==> src/rtl/dst_tnew_pipe.sv <==
// Destination / Tnew tracker for the E..W pipeline stages.
// Each stage holds the destination register an in-flight instruction will
// write, plus the cycles remaining until that result exists. From these the
// block derives the D-stage stall and the per-operand forward selects.
module dst_tnew_pipe #(
  parameter int AW     = 5,
  parameter int TW     = 2,
  parameter int STAGES = 3,
  parameter int FW     = 2
) (
  input  logic                 clk,
  input  logic                 reset,
  input  logic [AW-1:0]        d_dst,
  input  logic [TW-1:0]        d_tnew,
  input  logic [1:0]           d_kind,
  input  logic [AW-1:0]        d_rs,
  input  logic [AW-1:0]        d_rt,
  input  logic [TW-1:0]        d_tuse_rs,
  input  logic [TW-1:0]        d_tuse_rt,
  input  logic                 e_cond,
  input  logic                 flush_e,
  output logic                 stall,
  output logic [FW-1:0]        fwd_rs,
  output logic [FW-1:0]        fwd_rt,
  output logic [STAGES*AW-1:0] stage_dst,
  output logic [STAGES*TW-1:0] stage_tnew
);

  localparam logic [1:0] KIND_UNCOND = 2'd1;
  localparam logic [1:0] KIND_COND   = 2'd2;

  logic [AW-1:0] dst_q  [STAGES];
  logic [AW-1:0] dst_d  [STAGES];
  logic [TW-1:0] tnew_q [STAGES];
  logic [TW-1:0] tnew_d [STAGES];
  logic [1:0]    kind0_q;
  logic [1:0]    kind0_d;

  logic          rs_hit, rt_hit;
  logic [TW-1:0] rs_tnew, rt_tnew;
  logic [FW-1:0] rs_sel, rt_sel;

  // Youngest-match search per source operand; scanning oldest to youngest so
  // the last hit written is the lowest stage index.
  always_comb begin
    rs_hit  = 1'b0;
    rs_tnew = '0;
    rs_sel  = '0;
    rt_hit  = 1'b0;
    rt_tnew = '0;
    rt_sel  = '0;
    for (int s = STAGES - 1; s >= 0; s--) begin
      if (d_rs != '0 && dst_q[s] == d_rs) begin
        rs_hit  = 1'b1;
        rs_tnew = tnew_q[s];
        rs_sel  = FW'(s + 1);
      end
      if (d_rt != '0 && dst_q[s] == d_rt) begin
        rt_hit  = 1'b1;
        rt_tnew = tnew_q[s];
        rt_sel  = FW'(s + 1);
      end
    end
  end

  // Stall when the producer is not ready in time; forward only from a ready
  // youngest match (an unready youngest match blocks older stages).
  always_comb begin
    stall  = (rs_hit && (rs_tnew > d_tuse_rs)) || (rt_hit && (rt_tnew > d_tuse_rt));
    fwd_rs = (rs_hit && rs_tnew == '0) ? rs_sel : '0;
    fwd_rt = (rt_hit && rt_tnew == '0) ? rt_sel : '0;
  end

  // Next-state: E entry (with bubbles), conditional nulling at E->M, shift
  // beyond M, saturating Tnew countdown on every transfer.
  always_comb begin
    for (int s = 0; s < STAGES; s++) begin
      dst_d[s]  = dst_q[s];
      tnew_d[s] = tnew_q[s];
    end
    kind0_d = kind0_q;

    if (stall || flush_e || (d_kind != KIND_UNCOND && d_kind != KIND_COND)) begin
      dst_d[0]  = '0;
      tnew_d[0] = '0;
      kind0_d   = '0;
    end else begin
      dst_d[0]  = d_dst;
      tnew_d[0] = d_tnew;
      kind0_d   = d_kind;
    end

    dst_d[1]  = (kind0_q == KIND_COND && !e_cond) ? '0 : dst_q[0];
    tnew_d[1] = (tnew_q[0] == '0) ? '0 : tnew_q[0] - TW'(1);

    for (int s = 1; s < STAGES - 1; s++) begin
      dst_d[s+1]  = dst_q[s];
      tnew_d[s+1] = (tnew_q[s] == '0) ? '0 : tnew_q[s] - TW'(1);
    end
  end

  // Stage registers; reset empties every stage at once.
  always_ff @(posedge clk or negedge reset) begin
    if (!reset) begin
      for (int s = 0; s < STAGES; s++) begin
        dst_q[s]  <= '0;
        tnew_q[s] <= '0;
      end
      kind0_q <= '0;
    end else begin
      for (int s = 0; s < STAGES; s++) begin
        dst_q[s]  <= dst_d[s];
        tnew_q[s] <= tnew_d[s];
      end
      kind0_q <= kind0_d;
    end
  end

  // Pack per-stage state onto the flat outputs, stage 0 in the LSBs.
  always_comb begin
    stage_dst  = '0;
    stage_tnew = '0;
    for (int s = 0; s < STAGES; s++) begin
      stage_dst[s*AW +: AW]  = dst_q[s];
      stage_tnew[s*TW +: TW] = tnew_q[s];
    end
  end

endmodule

==> config.mk <==
export PLATFORM = asap7
export DESIGN_NAME = dst_tnew_pipe
export DESIGN_NICKNAME = d
export VERILOG_FILES = /design/src/rtl/dst_tnew_pipe.sv
export SDC_FILE = /design/constraint.sdc
export NUM_CORES = 1
export LEC_CHECK = 0
export BUFFER_PORTS_ARGS = -buffer_cell BUFx4_ASAP7_75t_R
export CORE_MARGIN = 1.2
export CORE_UTILIZATION = 30
export CORNER = TC
export CTS_BUF_LIST = BUFx4_ASAP7_75t_R
export CTS_CLUSTER_DIAMETER = 25
export CTS_CLUSTER_SIZE = 40
export DETAILED_ROUTE_END_ITERATION = 10
export SLEW_MARGIN = 40
export SYNTH_ARGS = -nofsm -noshare
export SYNTH_HDL_FRONTEND = slang
export SYNTH_SLANG_ARGS = --single-unit
==> constraint.sdc <==
# times in ps, capacitances in fF
create_clock -name clk -period 307 [get_ports clk]
set_clock_uncertainty 15 [all_clocks]
set_input_delay 30.7 -clock clk [delete_from_list [all_inputs] [get_ports clk]]
set_output_delay 30.7 -clock clk [all_outputs]
set_load 2 [all_outputs]
==> out/results.tsv, run 1 <==
metric	value	unit
peak supply drop	1.51	mV
Setup Viol. Count Final	14	
worst hold margin	1.21	ps
Synthesis Warnings	1	
die width	11.9	um
pwr/cell area	5210	mW/mm^2
Worst EP arrival	362	ps
violated checks	setup timing	
CTS tree	built	
Flop pwr share	31.9	%
antenna-violating nets left	0	
Tcrit/Tclk final	133	%
Via density	5.55	
Inst Count DP	362	
Avg WL per Cell	1.66	um
total power	206	uW
Int Power	135	uW
Period minus WS final	408	ps
Die Area	141	um^2
worst-path fanout max	5	
unrepaired setup endpoints after global routing	yes	
I/O pins	53	
Comb power frac	45.5	%
total global routing overflow	0	
fmax	2450	MHz
R2R depth	8	
hold depth	4	
Leak	34.2	nW
P_sw	70.9	uW
Post-DP HPWL	528	um
Layout area overhead	46.7	%
Worst-Margin Slew	102	ps
largest net degree at the start of global routing	24	
CTS root buf	BUFx4	
top cells by area, synth	DFFASRHQNx1 (32%), XOR2x2 (14%), XNOR2x2 (10%), INVx1 (5.9%), NOR2x1 (5.2%)	
Remaining DRCs	0	
Synth cell types	23	
Placer Congestion	0.580	
H-tree depth	1	
worst hold path class	primary input to register	
die height	11.9	um
post-place instance area	37.6	um^2
layout cell share with drive strength beyond 1	54.8	%
Final Max Tran Viols	0	
flip-flop and latch count after synthesis	23	
Clock Power Share	22.6	%
Worst-path clk slew	27	ps
number of global-route vias before repair	2054	
fin cells	378	
Netlist Area Pre-Place	26.9	um^2
Max clock buf depth	2	
initial detailed-routing violation count	45	
Num CTS Buffers	3	
clock sinks	23	
Cells after Synth	195	
initial core utilization	31.2	%
Synth async-reset ratio	100	%
max_cap viols	0	
CORE AREA	86.3	um^2
register area share after synthesis	32.4	%
Worst Path Required	261	ps
setup TNS	-1035	ps
Syn Area/Cell	0.138	um^2
first-pass GRT wire length	984	um
ys flop type	DFFASRHQNx1	
Final Hold Fails	0	
Detailed Route WL	626	um
post-route design area	39.5	um^2
Rel. slew slack	68.0	%
Synth top area share	32.4	%
top cells by count, synth	INVx1 (36), XOR2x2 (24), DFFASRHQNx1 (23)	
fin util	45.7	%
dpl ws	-53.1	ps
dominant cell type by area after synthesis	DFFASRHQNx1	
Site Rows	34	
switch share	34.5	%
crit end category	output pin	
GR Util All Layers	5.58	%
antenna cells	0	
drt first pass iters	4	
fin nets	338	
status	finished with violations	
setup ws final	-101	ps
setup slack, reg-to-reg	-66	ps
IO Port Bufs	52	
most frequent cell after synthesis	INVx1	
critical path class	register to output pin	
latest clock arrival within the worst-skew pair	54	ps
critical path startpoint category	register	
via count	2099	
==> layout by cell type, fill, tap and decap left out, types with 3 or more instances in the layout <==
cell type / synthesis / layout
OR3x1: 8 / 8
BUFx3: 0 / 29
INVx1: 36 / 36
NOR2x1: 16 / 16
XNOR2x2: 17 / 17
OA31x2: 6 / 6
BUFx6f: 0 / 8
BUFx2: 5 / 9
AND4x2: 10 / 10
XOR2x2: 24 / 24
AND4x1: 3 / 3
DFFASRHQNx1: 23 / 23
TIEHIx1: 1 / 23
NAND3x1: 3 / 3
NAND2x1: 7 / 7
AND3x1: 11 / 11
OA211x2: 4 / 4
OR5x1: 3 / 3
BUFx4: 0 / 50
AND2x2: 8 / 8
==> power by group through the flow <==
stage | Sequential, mW | Clock [mW] | Combinational (mW)
after floorplan | 0.0670 | 0 | 0.0536
final | 0.0656 | 0.0465 | 0.0935
after CTS | 0.0658 | 0.0476 | 0.0936
after global placement | 0.0674 | 0 | 0.0891
after detailed placement | 0.0675 | 0 | 0.0894
after global routing | 0.0661 | 0.0500 | 0.0980
==> cell type report <==
class / instances / area (um^2)
clock inverter: 1 / 0.0583
tap: 68 / 1.98
tie: 23 / 1.01
fill: 461 / 46.8
multi-input combinational: 130 / 16.5
sequential: 23 / 8.72
inverter: 36 / 1.57
timing repair buffer: 94 / 9.27
clock buffer: 3 / 0.306
==> metal layers <==
metal | global-route usage [%] | wire length, um
M3 | 11.3 | 297
M2 | 12.5 | 245
M6 | 0 | 0
M5 | 1.55 | 24
M7 | 0 | 0
M4 | 1.77 | 58
==> cell families after synthesis <==
group | after synthesis | share of synthesized area [%]
buffers and inverters | 41 | 7.21
XOR/XNOR | 41 | 24.5
AO/OA/AOI/OAI | 17 | 9.54
other | 1 | 0.163
AND/OR/NAND/NOR | 72 | 26.2
flip-flops | 23 | 32.4
==> critical path, stage by stage, from the launching register on <==
cell	delay, ps
DFFASRHQNx1	81
XNOR2x2	43
OR5x1	52
OA211x2	36
OA31x2	31
AOI21x1	18
OA211x2	30
BUFx6f	17
==> final timing paths <==
path,end,from
worst max-delay path,fwd_rt[1],stage_dst[5]$_DFF_PN0_
worst min-delay path,stage_dst[0]$_DFF_PN0_,d_dst[0]
worst max register to register,stage_dst[2]$_DFF_PN0_,stage_dst[5]$_DFF_PN0_
worst min register to register,stage_tnew[3]$_DFF_PN0_,stage_tnew[0]$_DFF_PN0_
max in group asynchronous,stage_dst[14]$_DFF_PN0_,reset
min in group asynchronous,stage_tnew[1]$_DFF_PN0_,reset
==> flip-flops by register name, indices dropped and copies added, names as in the netlist <==
name,cells
stage_dst,15
kind0_q,2
stage_tnew,6
==> repair_timing <==
item / 4_1_cts / 5_1_grt
pin swaps: 33 / 5
setup buffers: 3 / 0
cloned: 0 / 0
endpoints found under the hold margin: 28 / 2
resized for setup: 11 / 0
setup endpoints to repair: 14 / 14
hold buffers: 7 / 2
Power figures use the tool's default switching activity.
==> inputs of run 2 (changes only) <==
--- a/config.mk
+++ b/config.mk
@@ -13,6 +13,7 @@
 export CTS_CLUSTER_DIAMETER = 25
 export CTS_CLUSTER_SIZE = 40
 export DETAILED_ROUTE_END_ITERATION = 10
+export HOLD_SLACK_MARGIN = 6.0
 export SLEW_MARGIN = 40
 export SYNTH_ARGS = -nofsm -noshare
 export SYNTH_HDL_FRONTEND = slang
==> constraint.sdc (replaced) <==
# times in ps, capacitances in fF
create_clock -name clk -period 470 [get_ports clk]
set_clock_uncertainty 15 [all_clocks]
set_input_delay 47 -clock clk [delete_from_list [all_inputs] [get_ports clk]]
set_output_delay 47 -clock clk [all_outputs]
set_load 2 [all_outputs]
==> run 2 against run 1 <==
The flow now finishes without violations. Non-clock buffer count decreased by 40. Register-to-register slack improved by 170 ps. Die area unchanged. Clock power decreased by 30%. Sequential power decreased by 34%. Via count decreased by 9.8%. Design area decreased by 10%. Routed wire length decreased by 8.0%. Critical endpoint is now stall. Largest power group unchanged.
==> out/results.tsv, run 2 (synthesis gave the netlist of run 1 again) <==
metric	value	unit
crit end category	output pin	
max_cap viols	0	
fin util	41.0	%
drt first pass iters	4	
M4 wire len	50	um
pwr/cell area	3640	mW/mm^2
fmax	2220	MHz
Placer Congestion	0.573	
CTS root buf	BUFx4	
via count	1893	
Setup Viol. Count Final	0	
antenna-violating nets left	0	
Worst Path Required	408	ps
critical path startpoint category	register	
post-route design area	35.3	um^2
Via density	5.60	
hold_buf cts	2	
Die Area	141	um^2
Worst-path clk slew	25	ps
setup bufs post-CTS	0	
status	complete, no violations	
setup TNS	0	ps
Site Rows	34	
most frequent cells in the layout	BUFx4 (56), INVx1 (36), XOR2x2 (24)	
worst-path fanout max	10	
I/O pins	53	
first-pass GRT wire length	917	um
M2 Use GR	11.5	%
Max clock buf depth	2	
Final Max Tran Viols	0	
CTS resizes	0	
H-tree depth	1	
setup ws final	20.5	ps
die height	11.9	um
Filler cells	455	
CORE AREA	86.3	um^2
R2R depth	6	
Post-DP HPWL	488	um
grt M4 use	2.11	%
peak supply drop	1.22	mV
Final Hold Fails	0	
Routed M2 length	226	um
GR peak layer	M2	
critical path class	register to output pin	
hold_sp	d_kind[0]	
Leak	27.3	nW
post-place instance area	34.8	um^2
initial detailed-routing violation count	31	
Period minus WS final	449	ps
Worst-Margin Slew	103	ps
Rel. slew slack	67.7	%
hold depth	3	
largest net degree at the start of global routing	24	
Reg-to-Reg Start	stage_dst[6]$_DFF_PN0_	
clock sinks	23	
Detailed Route WL	576	um
CTS tree	built	
Num CTS Buffers	3	
total global routing overflow	0	
Layout area overhead	31.4	%
layout cell share with drive strength beyond 1	47.4	%
Remaining DRCs	0	
dpl ws	72.8	ps
M3 WL post-DR	272	um
GRT M3 Usage	10.1	%
antenna cells	0	
number of global-route vias before repair	1852	
worst hold path class	primary input to register	
fin nets	298	
Worst EP arrival	387	ps
worst hold margin	18.4	ps
latest clock arrival within the worst-skew pair	53	ps
unrepaired setup endpoints after global routing	no	
IO Port Bufs	52	
Storage cell area	8.72	um^2
most common cell after layout, fill and taps aside	BUFx4	
initial core utilization	31.2	%
GR Util All Layers	5.20	%
Tcrit/Tclk final	95.6	%
Avg WL per Cell	1.70	um
CP Launch Point	stage_dst[6]$_DFF_PN0_	
max reg flops	15	
die width	11.9	um
area of the multi-input gates	16.2	um^2
[run 2: stage by stage]
step / cells / power, mW
6_report: 338 / 0.128
5_1_grt: 338 / 0.134
4_1_cts: 338 / 0.130
3_5_place_dp: 332 / 0.0970
3_3_place_gp: 332 / 0.0967
2_1_floorplan: 217 / 0.0791
[run 2: worst paths after layout]
kind	slack [ps]	to
setup / recovery	21	stall
hold / removal	18	kind0_q[0]$_DFF_PN0_
setup reg to reg	103	stage_dst[0]$_DFF_PN0_
hold reg to reg	41	stage_tnew[5]$_DFF_PN0_
max in group asynchronous	387	stage_dst[8]$_DFF_PN0_
min in group asynchronous	25	stage_dst[13]$_DFF_PN0_
[run 2: power by group]
part           switching, mW  internal [mW]  leakage (nW)  total [mW]
combinational         0.0216         0.0306          23.4      0.0522
clock                 0.0173         0.0154         0.477      0.0327
sequential           0.00427         0.0392          3.43      0.0435
total                 0.0432         0.0852          27.3       0.128
[run 2: cell type report]
class | instances | share of cell area [%]
Tie cell | 23 | 2.85
Multi-Input combinational cell | 130 | 45.8
Sequential cell | 23 | 24.7
Inverter | 36 | 4.46
Tap cell | 68 | 5.61
Clock buffer | 4 | 1.16
Timing Repair Buffer | 54 | 15.4
[run 2: critical path, cell delays in order, from the launching register on]
cell         delay (ps)
DFFASRHQNx1          84
XNOR2x2              43
OR5x1                50
OA211x2              35
OA31x2               32
AOI22x1              41
NAND3x1              16
BUFx4                30
[run 2: routing by layer]
metal  up-vias  share of wire [%]
M3          97                 47
M1         763                  -
M2        1002                 39
M7           -                  0
M6           0                  0
M4          31                8.7
M5           0                4.5
==> inputs of run 3 (changes only) <==
--- a/config.mk
+++ b/config.mk
@@ -14,6 +14,7 @@
 export CTS_CLUSTER_SIZE = 40
 export DETAILED_ROUTE_END_ITERATION = 10
 export HOLD_SLACK_MARGIN = 6.0
+export MAX_ROUTING_LAYER = M5
 export SLEW_MARGIN = 40
 export SYNTH_ARGS = -nofsm -noshare
 export SYNTH_HDL_FRONTEND = slang
==> run 3 against run 2 <==
Worst hold slack got worse by 1.4 ps. Global-route usage rose by 1.6 points. Count of clock-buffer cells in the layout fell by 1. Critical path depth did not move. Register-to-register slack barely moved. Sequential power barely moved. Combinational power barely moved.
==> out/results.tsv, run 3 (synthesis gave the netlist of run 1 again) <==
metric	value	unit
GR Util All Layers	6.76	%
max reg flops	15	
GRT M3 Usage	10.3	%
setup ws final	18.3	ps
worst hold path class	primary input to register	
CP Launch Point	stage_dst[5]$_DFF_PN0_	
Reg-to-Reg Start	stage_dst[6]$_DFF_PN0_	
status	complete, no violations	
Avg WL per Cell	1.70	um
Worst-Margin Slew	107	ps
I/O pins	53	
unrepaired setup endpoints after global routing	no	
via count	1936	
Filler cells	456	
dpl ws	72.8	ps
worst-path fanout max	10	
CTS root buf	BUFx4	
grt M4 use	1.88	%
Detailed Route WL	574	um
Tcrit/Tclk final	96.1	%
Post-DP HPWL	484	um
crit end category	output pin	
total global routing overflow	0	
Max clock buf depth	2	
pwr/cell area	3570	mW/mm^2
max_cap viols	0	
largest net degree at the start of global routing	24	
initial core utilization	31.2	%
first-pass GRT wire length	913	um
Worst Path Required	408	ps
Inst Count DP	332	
hold_sp	d_kind[1]	
Die Area	141	um^2
initial detailed-routing violation count	54	
setup TNS	0	ps
post-route design area	35.3	um^2
clock sinks	23	
Worst-path clk slew	27	ps
post-place instance area	34.8	um^2
Final Hold Fails	0	
most frequent cells in the layout	BUFx4 (55), INVx1 (36), XOR2x2 (24)	
die height	11.9	um
fin util	40.9	%
fin nets	298	
drt first pass iters	4	
IO Port Bufs	52	
layout cell share with drive strength beyond 1	47.4	%
fin cells	338	
critical path class	register to output pin	
Rel. slew slack	66.7	%
GR peak layer	M2	
Period minus WS final	452	ps
Worst EP arrival	390	ps
Layout area overhead	31.2	%
antenna cells	0	
Remaining DRCs	0	
Final Max Tran Viols	0	
fmax	2210	MHz
Setup Viol. Count Final	0	
Placer Congestion	0.613	
setup bufs post-CTS	0	
Num CTS Buffers	3	
setup slack, reg-to-reg	102	ps
Leak	27.3	nW
CTS tree	built	
number of global-route vias before repair	1888	
die width	11.9	um
Via density	5.73	
CORE AREA	86.3	um^2
antenna-violating nets left	0	
Site Rows	34	
M2 Use GR	11.2	%
most common cell after layout, fill and taps aside	BUFx4	
latest clock arrival within the worst-skew pair	55	ps
H-tree depth	1	
critical path startpoint category	register	
peak supply drop	1.11	mV
-- run 3: through the flow --
| step | hold WS, ps | total power [mW] |
|---|---|---|
| after detailed placement | 42.7 | 0.0969 |
| after CTS | 17.0 | 0.127 |
| after floorplan | 10.8 | 0.0791 |
| final | 17.0 | 0.126 |
| after global routing | 16.0 | 0.132 |
| after global placement | 42.2 | 0.0967 |
-- run 3: layer usage --
metal  routed length [um]  part of all wire (%)
M2                    230                    40
M4                     43                   7.5
M7                      0                     0
M6                      0                     0
M5                     27                   4.7
M3                    272                    47
-- run 3: worst paths after layout --
path                       depth (start not counted)                 endpoint
max                                                7                    stall
min                                                3     kind0_q[1]$_DFF_PN0_
max reg2reg                                        6  stage_tnew[0]$_DFF_PN0_
min reg2reg                                        1  stage_tnew[5]$_DFF_PN0_
max in group asynchronous                          3  stage_tnew[2]$_DFF_PN0_
min in group asynchronous                          3  stage_dst[13]$_DFF_PN0_
-- run 3: repair_timing --
item / CTS / global route
gates resized for setup: 0 / 0
endpoints found under the hold margin: 23 / 0
hold buffers: 2 / 0
-- run 3: worst max-delay path: stages (launching register included) --
cell	delay, ps
DFFASRHQNx1	83
XNOR2x2	44
OR5x1	51
OA211x2	35
OA31x2	32
AOI22x1	41
NAND3x1	16
BUFx4	31
-- run 3: area by class of cell --
cell class                 count  area (um^2)  area share (%)
tap                           68         1.98            5.62
clock inverter                 1       0.0583           0.165
multi-input combinational    130         16.2            45.9
inverter                      36         1.57            4.46
sequential                    23         8.72            24.7
timing repair buffer          54         5.45            15.5
tie                           23         1.01            2.85
clock buffer                   3        0.306           0.868
-- run 3: power by group --
group	leakage (nW)	switching, mW	internal [mW]	total [mW]
sequential	3.43	0.00424	0.0392	0.0435
combinational	23.4	0.0216	0.0306	0.0522
clock	0.409	0.0182	0.0122	0.0304
total	27.3	0.0441	0.0820	0.126
